File: config.mk
export PLATFORM = ihp-sg13g2
export DESIGN_NAME = keypad_scanner
export DESIGN_NICKNAME = d
export VERILOG_FILES = /design/src/rtl/synth_pkg.sv /design/src/rtl/keypad_tick.sv /design/src/rtl/keypad_scanner.sv
export SDC_FILE = /design/constraint.sdc
export NUM_CORES = 1
export LEC_CHECK = 0
export ABC_AREA = 1
export BUFFER_PORTS_ARGS = -buffer_cell sg13g2_buf_1
export CORE_ASPECT_RATIO = 0.75
export CORE_MARGIN = 18
export CORE_UTILIZATION = 45
export CTS_BUF_LIST = sg13g2_buf_4 sg13g2_buf_8
export CTS_CLUSTER_SIZE = 6
export DETAILED_ROUTE_END_ITERATION = 10
export GPL_TIMING_DRIVEN = 0
export HOLD_SLACK_MARGIN = 0.1
export PLACE_DENSITY_LB_ADDON = 0.3
export SYNTH_ARGS = -nofsm -noshare
export SYNTH_HDL_FRONTEND = slang
export SYNTH_SLANG_ARGS = --single-unit
export TNS_END_PERCENT = 5
File: constraint.sdc
create_clock -name clk -period 4.71 [get_ports clk]
set_clock_uncertainty 0.1 [all_clocks]
set_input_delay 0.471 -clock clk [delete_from_list [all_inputs] [get_ports clk]]
set_output_delay 0.471 -clock clk [all_outputs]
set_load 0.02 [all_outputs]
File: src/rtl/synth_pkg.sv
// Shared note-interface definitions: note encodings, special key codes and the
// helpers that turn a debounced keypad frame into a priority key and a pitch.
package synth_pkg;

  localparam logic [2:0] NOTE_C = 3'd0;
  localparam logic [2:0] NOTE_D = 3'd1;
  localparam logic [2:0] NOTE_E = 3'd2;
  localparam logic [2:0] NOTE_F = 3'd3;
  localparam logic [2:0] NOTE_G = 3'd4;
  localparam logic [2:0] NOTE_A = 3'd5;
  localparam logic [2:0] NOTE_B = 3'd6;

  localparam logic [3:0] KEY_OCT_DOWN = 4'd12;
  localparam logic [3:0] KEY_OCT_UP   = 4'd13;
  localparam logic [1:0] OCTAVE_RESET = 2'd1;
  localparam logic [1:0] OCTAVE_MAX   = 2'd3;

  // valid=0 means "no usable key"; idx is forced to 0 then so codes compare cleanly.
  typedef struct packed {
    logic       valid;
    logic [3:0] idx;
  } key_code_t;

  typedef struct packed {
    logic [2:0] note;
    logic       sharp;
  } pitch_t;

  function automatic key_code_t priority_code(input logic [15:0] frame);
    key_code_t k;
    k = '0;
    for (int i = 15; i >= 0; i--) begin
      if (frame[i]) begin
        k.valid = 1'b1;
        k.idx   = 4'(i);
      end
    end
    // Keys 14 and 15 carry no function and behave exactly like an empty keypad.
    if (k.idx > KEY_OCT_UP) k = '0;
    return k;
  endfunction

  function automatic logic is_note(input key_code_t k);
    return k.valid && (k.idx < KEY_OCT_DOWN);
  endfunction

  function automatic pitch_t decode_pitch(input logic [3:0] idx);
    pitch_t p;
    case (idx)
      4'd0:    p = '{NOTE_C, 1'b0};
      4'd1:    p = '{NOTE_C, 1'b1};
      4'd2:    p = '{NOTE_D, 1'b0};
      4'd3:    p = '{NOTE_D, 1'b1};
      4'd4:    p = '{NOTE_E, 1'b0};
      4'd5:    p = '{NOTE_F, 1'b0};
      4'd6:    p = '{NOTE_F, 1'b1};
      4'd7:    p = '{NOTE_G, 1'b0};
      4'd8:    p = '{NOTE_G, 1'b1};
      4'd9:    p = '{NOTE_A, 1'b0};
      4'd10:   p = '{NOTE_A, 1'b1};
      4'd11:   p = '{NOTE_B, 1'b0};
      default: p = '{NOTE_C, 1'b0};
    endcase
    return p;
  endfunction

endpackage

File: src/rtl/keypad_tick.sv
// Scan-rate divider: counts 0..SCAN_DIV and asserts tick for the single cycle
// spent at SCAN_DIV, giving one tick every SCAN_DIV+1 clocks.
module keypad_tick #(
  parameter int SCAN_DIV = 200000
) (
  input  logic clk,
  input  logic rst_n,
  output logic tick
);

  localparam int CW = (SCAN_DIV < 1) ? 1 : $clog2(SCAN_DIV + 1);
  localparam logic [CW-1:0] DIV_MAX = CW'(SCAN_DIV);

  logic [CW-1:0] div_cnt;

  // NOTE: sequential state is assigned with <= only, so every register samples
  // pre-edge values regardless of statement order.
  always_ff @(posedge clk or negedge rst_n) begin
    if (!rst_n)                 div_cnt <= '0;
    else if (div_cnt == DIV_MAX) div_cnt <= '0;
    else                        div_cnt <= div_cnt + 1'b1;
  end

  assign tick = (div_cnt == DIV_MAX);

endmodule

File: src/rtl/keypad_scanner.sv
// 4x4 active-low keypad scanner: row scan, frame debounce, priority decode and
// note/octave/sharp event generation for the tone generator and display.
module keypad_scanner
  import synth_pkg::*;
#(
  parameter int SCAN_DIV        = 200000,
  parameter int DEBOUNCE_FRAMES = 4
) (
  input  logic       clk,
  input  logic       rst_n,
  input  logic [3:0] col_n,
  output logic [3:0] row_n,
  output logic [2:0] note,
  output logic [1:0] octave,
  output logic       accident,
  output logic       key_valid,
  output logic       key_press,
  output logic       key_release
);

  localparam int DB_W = (DEBOUNCE_FRAMES > 1) ? $clog2(DEBOUNCE_FRAMES) : 1;
  localparam logic [DB_W-1:0] DB_LAST = DB_W'(DEBOUNCE_FRAMES - 1);

  logic            tick;
  logic [3:0]      col_meta, col_sync;
  logic [1:0]      row_idx;
  logic [15:0]     raw, prev, stable;
  logic            frame_done, stable_upd;
  logic [DB_W-1:0] db_cnt, db_cnt_nxt;
  key_code_t       new_code, last_code;
  pitch_t          new_pitch;

  logic [2:0] note_nxt;
  logic [1:0] octave_nxt;
  logic       accident_nxt, valid_nxt, press_nxt, release_nxt;

  keypad_tick #(.SCAN_DIV(SCAN_DIV)) u_tick (
    .clk   (clk),
    .rst_n (rst_n),
    .tick  (tick)
  );

  // Columns idle high through the pull-ups, so the synchronizer resets to "no key".
  always_ff @(posedge clk or negedge rst_n) begin
    if (!rst_n) begin
      col_meta <= 4'hF;
      col_sync <= 4'hF;
    end else begin
      col_meta <= col_n;
      col_sync <= col_meta;
    end
  end

  always_ff @(posedge clk or negedge rst_n) begin
    if (!rst_n) begin
      row_idx    <= 2'd0;
      raw        <= '0;
      frame_done <= 1'b0;
    end else begin
      frame_done <= tick && (row_idx == 2'd3);
      if (tick) begin
        raw[{row_idx, 2'b00} +: 4] <= ~col_sync;
        row_idx                    <= row_idx + 2'd1;
      end
    end
  end

  // The row is driven a whole tick period before it is sampled.
  assign row_n = ~(4'b0001 << row_idx);

  always_comb begin
    db_cnt_nxt = '0;
    if (raw == prev) db_cnt_nxt = (db_cnt == DB_LAST) ? db_cnt : db_cnt + 1'b1;
  end

  always_ff @(posedge clk or negedge rst_n) begin
    if (!rst_n) begin
      prev       <= '0;
      stable     <= '0;
      db_cnt     <= '0;
      stable_upd <= 1'b0;
    end else begin
      stable_upd <= 1'b0;
      if (frame_done) begin
        prev   <= raw;
        db_cnt <= db_cnt_nxt;
        if (db_cnt_nxt == DB_LAST) begin
          stable     <= raw;
          stable_upd <= 1'b1;
        end
      end
    end
  end

  assign new_code  = priority_code(stable);
  assign new_pitch = decode_pitch(new_code.idx);

  // NOTE: every output of this block is given a default first, so no path
  // leaves a value unassigned and no latch is inferred.
  always_comb begin
    note_nxt     = note;
    accident_nxt = accident;
    octave_nxt   = octave;
    valid_nxt    = key_valid;
    press_nxt    = 1'b0;
    release_nxt  = 1'b0;
    // Only a change of priority code produces events; re-accepting the same code is silent.
    if (stable_upd && (new_code != last_code)) begin
      if (is_note(new_code)) begin
        note_nxt     = new_pitch.note;
        accident_nxt = new_pitch.sharp;
        valid_nxt    = 1'b1;
        press_nxt    = 1'b1;
      end else begin
        if (is_note(last_code)) begin
          valid_nxt   = 1'b0;
          release_nxt = 1'b1;
        end
        if (new_code.valid && new_code.idx == KEY_OCT_DOWN && octave != 2'd0)
          octave_nxt = octave - 2'd1;
        if (new_code.valid && new_code.idx == KEY_OCT_UP && octave != OCTAVE_MAX)
          octave_nxt = octave + 2'd1;
      end
    end
  end

  always_ff @(posedge clk or negedge rst_n) begin
    if (!rst_n) begin
      last_code   <= '0;
      note        <= NOTE_C;
      accident    <= 1'b0;
      octave      <= OCTAVE_RESET;
      key_valid   <= 1'b0;
      key_press   <= 1'b0;
      key_release <= 1'b0;
    end else begin
      if (stable_upd) last_code <= new_code;
      note        <= note_nxt;
      accident    <= accident_nxt;
      octave      <= octave_nxt;
      key_valid   <= valid_nxt;
      key_press   <= press_nxt;
      key_release <= release_nxt;
    end
  end

endmodule

After elaboration in Yosys (flattened, before gate mapping)
Memory sizes are Yosys's and may differ from the RTL's. A register that Yosys moved wholly into a read port is not among the register bits.
Cells that the tools add are included.

word-level totals
  register bits after elaboration = 90
  bits in read-only memories = 64
  output and inout port bits = 13
  word-level logic and storage cells = 89
  memories = 1

memory list
  memory            depth  bits a word  rd ports  clocked after memory_dff  write ports  line             text
  (name not given)  16     4            1         1                         0            synth_pkg.sv:49  case (idx)

operators by class
  $add $sub $neg = 6
  magnitude comparators = 3
  equal/unequal tests = 9
  shift operators = 3
  multiplexer cells = 32
  bitwise operators = 3
  reductions and logical operators = 16

operators by type and width
  cell                      count
  $mux W5                   17
  $add A18 B1 Y18 const B   1
  $eq A18 B18 Y1 const B    1
  $mux W18                  1
  $bwmux W16                1
  $eq A16 B16 Y1            1
  $shift A4 B6 Y16 const A  1
  $shiftx A4 B6 Y16         1
  $mux W1                   9
  $eq A4 B4 Y1 const B      2
  $logic_and A1 B1 Y1       8
  $lt A4 B4 Y1 const B      2
  $mux W2                   4
  $not A4 Y4                2
  $add A2 B1 Y2 const B     3
  $eq A2 B2 Y1 const B      3
  $neg A4 Y6                1
  $reduce_and A2 Y1         3
  $reduce_bool A2 Y1        3
  $ne A5 B5 Y1              1
  $gt A4 B4 Y1 const B      1
  $shl A1 B2 Y4 const A     1
  $reduce_and A3 Y1         1
  $ne A2 B2 Y1 const B      1
  3 further kinds           3

Depth between registers and ports, before layout
  word-level depth = 23
  mapped depth = 22
  mapped depth without buffers = 22

Cells and area by module
A second synthesis with hierarchy kept.

unflattened totals
  cells, all modules = 480
  area total of the unflattened synthesis = 7816.4 um^2

modules (own cells, without submodules)
  module          instances  cells each  area each (um^2)  seq. area each (um^2)
  keypad_scanner  1          402         6364.8            3723.1
  keypad_tick     1          78          1451.5            881.8

Least setup slack after synthesis
Ideal clock, no wire load.

  kind = register to register
  from = reg u_tick.div_cnt[0]
  to = reg u_tick.div_cnt[17]
  arrival time = 1375 ps
  data required time = 4484 ps
  setup slack = 3108 ps
  stages on the path, launching flop included = 15
  path buffers = 0
  period minus slack after synthesis = 1602 ps
  cell sequence = dfrbpq_1 -> nand2_2 -> nor3_2 -> nand2_2 -> nor3_2 -> and2_1 -> nand2_2 -> nor2_2 -> nand2_2 -> nor3_2 -> nand2_2 -> nor2_2 -> nand2_2 -> o21ai_1 -> a21oi_1

between the ends
  cells in the longest elaborated chain, start to end = 2
  elaborated cells on any way between the ends = 3
  classes of those cells = add/sub: 1; eq/ne: 1; mux: 1

RTL lines
  element                                            line                                  text
  start: declaration                                 keypad_tick.sv:14                     logic [CW-1:0] div_cnt;
  start signal: assignment                           keypad_tick.sv:21                     else div_cnt <= div_cnt + 1'b1;
  $add A18 B1 Y18 or $eq A18 B18 Y1 (tied branches)  keypad_tick.sv:21, keypad_tick.sv:20
  $mux W18 *                                         keypad_tick.sv:20                     else if (div_cnt == DIV_MAX) div_cnt <= '0;

Every way passes the cells marked *; elsewhere a longest branch is shown, timed or not.
A chain may end at the register's enable or synchronous reset.

Worst setup path after layout
  from = reg stable[9]
  to = reg note[1]

between the ends
  cells in the longest elaborated chain, start to end = 15
  elaborated cells on any way between the ends = 17
  classes of those cells = order compare: 2; eq/ne: 1; mux: 11; reduce/logical: 3

RTL lines
  element                                        line                                    text
  start: declaration                             keypad_scanner.sv:27                    logic [15:0] raw, prev, stable;
  start signal: assignment                       keypad_scanner.sv:88                    stable <= raw;
  $mux W5 * (10 in series)                       synth_pkg.sv:33                         if (frame[i]) begin
  $gt A4 B4 Y1                                   synth_pkg.sv:39                         if (k.idx > KEY_OCT_UP) k = '0;
  $mux W5 *                                      synth_pkg.sv:39
  $lt A4 B4 Y1 or $ne A5 B5 Y1 (tied branches)   synth_pkg.sv:44, keypad_scanner.sv:108
  $logic_and A1 B1 Y1, on equally long branches  synth_pkg.sv:44, keypad_scanner.sv:108
  $reduce_and A2 Y1 (no line)                    --
  end signal: assignment                         keypad_scanner.sv:138                   note <= note_nxt;
  end: declaration                               keypad_scanner.sv:13                    output logic [2:0] note,

Marks and branches as above.

==> out/results.txt <==
Critical Path Fanout Max = 5
Psw = 0.205 mW
Syn_nets = 474
TNS Setup = 0 ns
GRT Util Overall = 6.04%
Leakage = 543 nW
Final setup violation count = 0
Remaining DRCs = 0
WP data required = 4.72 ns
Status = complete, but fails checks
Max_slew headroom = 86.2%
Max-slew violation count = 0
Post-route ant nets = 0
Gate power share = 1.1%
Synth Warn # = 1
Post-synthesis mux area share = 1.85%
CTS tree = built
Routed wire length = 11.7 mm
Synthesis-stage register bit count = 94
Hpwl dp = 8.97 mm
Share of layout cells above drive strength 1 = 8.85%
Fin nets = 537
Sequential share of the synthesized area = 58.8%
Failing checks = fanout limit
Area leader, netlist = dfrbpq_1
# resized after CTS = 0
WL/cell = 22.0 um
Sw frac = 13.2%
CP startpoint kind = flip-flop
Worst-margin pin slew = 0.347 ns
Avg Synthesized Cell Area = 16.7 um^2
Pwr/cell area = 181 nW/um^2
Synth top area cells = dfrbpq_1 59%, nand2_1 8.0%, inv_1 4.2%
CP Class = reg -> reg
Vias per Instance = 5.94
Main combinational cell family by area after synthesis = simple AND/OR/NAND/NOR gates
Top cell type's share of synthesized area = 58.8%
Total clock buffers created by CTS = 17
Cell area after synthesis = 7830 um^2
Clock latency on the worst-skew pair = 0.23 ns
Layout area overhead = 9.69%
Drt pass-1 iters = 4
Overflow after GRT = 0
Netlist cell types = 27
Die H = 150 um
Clock sinks = 94
Max-fanout violation count = 1
Simple-gate share of the synthesized area = 21.9%
Commonest non-fill, non-tap cell in the layout = dfrbpq_1
IO Pins = 19
XOR/XNOR share of the synthesized area = 4.82%
Post-synthesis cell count = 468
Total core area = 16600 um^2
Power Internal = 1.34 mW
Full die area = 28300 um^2
Vias in the first global route = 3318
Initial core utilization = 47.1%
Port bufs = 18
Max Cap Viol = 0
Hold WC Path Type = reg -> reg
Htree depth = 4
Inserted Diodes = 0
Tap Cells = 0
CP Capture Type = flip-flop
Flop pwr share = 69.5%
Final Wtd Congestion = 0.473
RSZ-0062 raised after global routing = false
# Post-CTS Setup Buffers = 0
Hold Fails Final Rpt = 0
Commonest non-fill, non-tap cells in the layout = 94 x dfrbpq_1, 86 x nand2_1, 63 x inv_1
Clk slew on worst S/H paths = 0.03 ns
Antenna violations before repair = 0
Std-Cell Rows = 29
VDD IR max = 1.34 mV
Max clock buf depth = 2
First-pass GRT wire length = 19.7 mm
Maximum clock frequency = 530 MHz
DR iter-0 viols = 181
Crit share post-route = 40.1%
Compound-Gate Fraction of Synth Area = 7.16%
CP arrival = 1.90 ns
Clock root buffer = buf_8
Share of total power in the clock network = 29.4%
Die Width = 188 um
Min Hold Slack = 0.108 ns
Final min period = 1.89 ns
Largest net degree at the start of global routing = 17
Total number of vias = 3153
## synth_stat cells (all sizes together)
master  count
nand2      95
dfrbpq     94
inv        67
nor2       54
o21ai      34
a21oi      23
nand3      17
xnor2      13
xor2       13
nor3       12
mux2        8
nor2b       8
buf         7
nand4       6
nand2b      5
a22oi       4
and2        3
nor4        3
and3        1
or2         1
## critical path: stages (launching register included)
cell and delay [ns]:
dfrbpq_1 0.19, inv_1 0.07, nand3_1 0.11, nand2b_2 0.14, nor2_2 0.08, nand3_1 0.23
nand2_1 0.16, xnor2_1 0.12, nand2_1 0.08, nor2_2 0.07, nand3_1 0.16, nand3_1 0.14
nand2_1 0.08, nand2_1 0.04
## timing repair
action                                  CTS  global route
endpoints found under the setup margin    0             0
hold endpoints to repair                  3             0
hold buffers                              3             0
## logic make-up (layout without fill, tap and decap cells)
group           count (synthesis)  in the layout
simple gates                  205            205
flops                          94             94
buf+inv                        74            137
xor+xnor                       26             26
compound gates                 61             61
mux                             8              8
## sequential cells by signal (all words and copies together), names as in the netlist, 2 cells and up
signal	flops
note	3
raw	16
col_sync	4
col_meta	4
prev	16
stable	16
octave	2
db_cnt	2
last_code	5
u_tick.div_cnt	18
row_idx	2
## final timing paths
check / slack (ns) / cells past startpoint / start / end
max: 2.82 / 13 / stable[9] / note[1]
min: 0.11 / 0 / col_meta[3] / col_sync[3]
max reg2reg: 2.82 / 13 / stable[9] / note[1]
min reg2reg: 0.11 / 0 / col_meta[3] / col_sync[3]
max in group asynchronous: 3.44 / 4 / rst_n / prev[15]
min in group asynchronous: 0.57 / 2 / rst_n / stable[4]
## metal layers
layer   vias up  wire length [um]  share of wire (%)  global-route usage, %
Metal3       36              5730                 49                   10.6
Metal4        0               207                1.8                 0.0984
Metal5        -                 0                  0                      0
Metal1     1685                 -                  -                      -
Metal2     1432              5720                 49                   13.9
## cell type report
cell class                 instances  area [um^2]
fill                             942         8040
sequential                        94         4600
multi-input combinational        300         2790
clock buffer                      17          401
inverter                          67          379
timing repair buffer              44          347
buffer                             7         50.8
clock inverter                     2         10.9
## stage by stage
step           cell area [um^2]  power (mW)  util [%]  std cells  setup WS (ns)
2_1_floorplan              7830        1.09         -        468           3.11
3_3_place_gp               7960        1.10      47.9        486           1.71
3_5_place_dp               8130        1.10      48.9        509           2.84
4_1_cts                    8590        1.56      51.6        531           2.82
5_1_grt                    8590        1.59      51.6        531           2.62
6_report                   8590        1.55      51.6        531           2.82
## power by group through the flow
stage / registers [mW] / logic (mW) / clock network, mW
floorplan: 1.09 / 0.00104 / 0
global placement: 1.09 / 0.0119 / 0
detailed placement: 1.09 / 0.0156 / 0
CTS: 1.08 / 0.0172 / 0.466
global route: 1.08 / 0.0188 / 0.498
finish: 1.08 / 0.0166 / 0.456
Note: power is estimated with default switching activity, not from simulation.
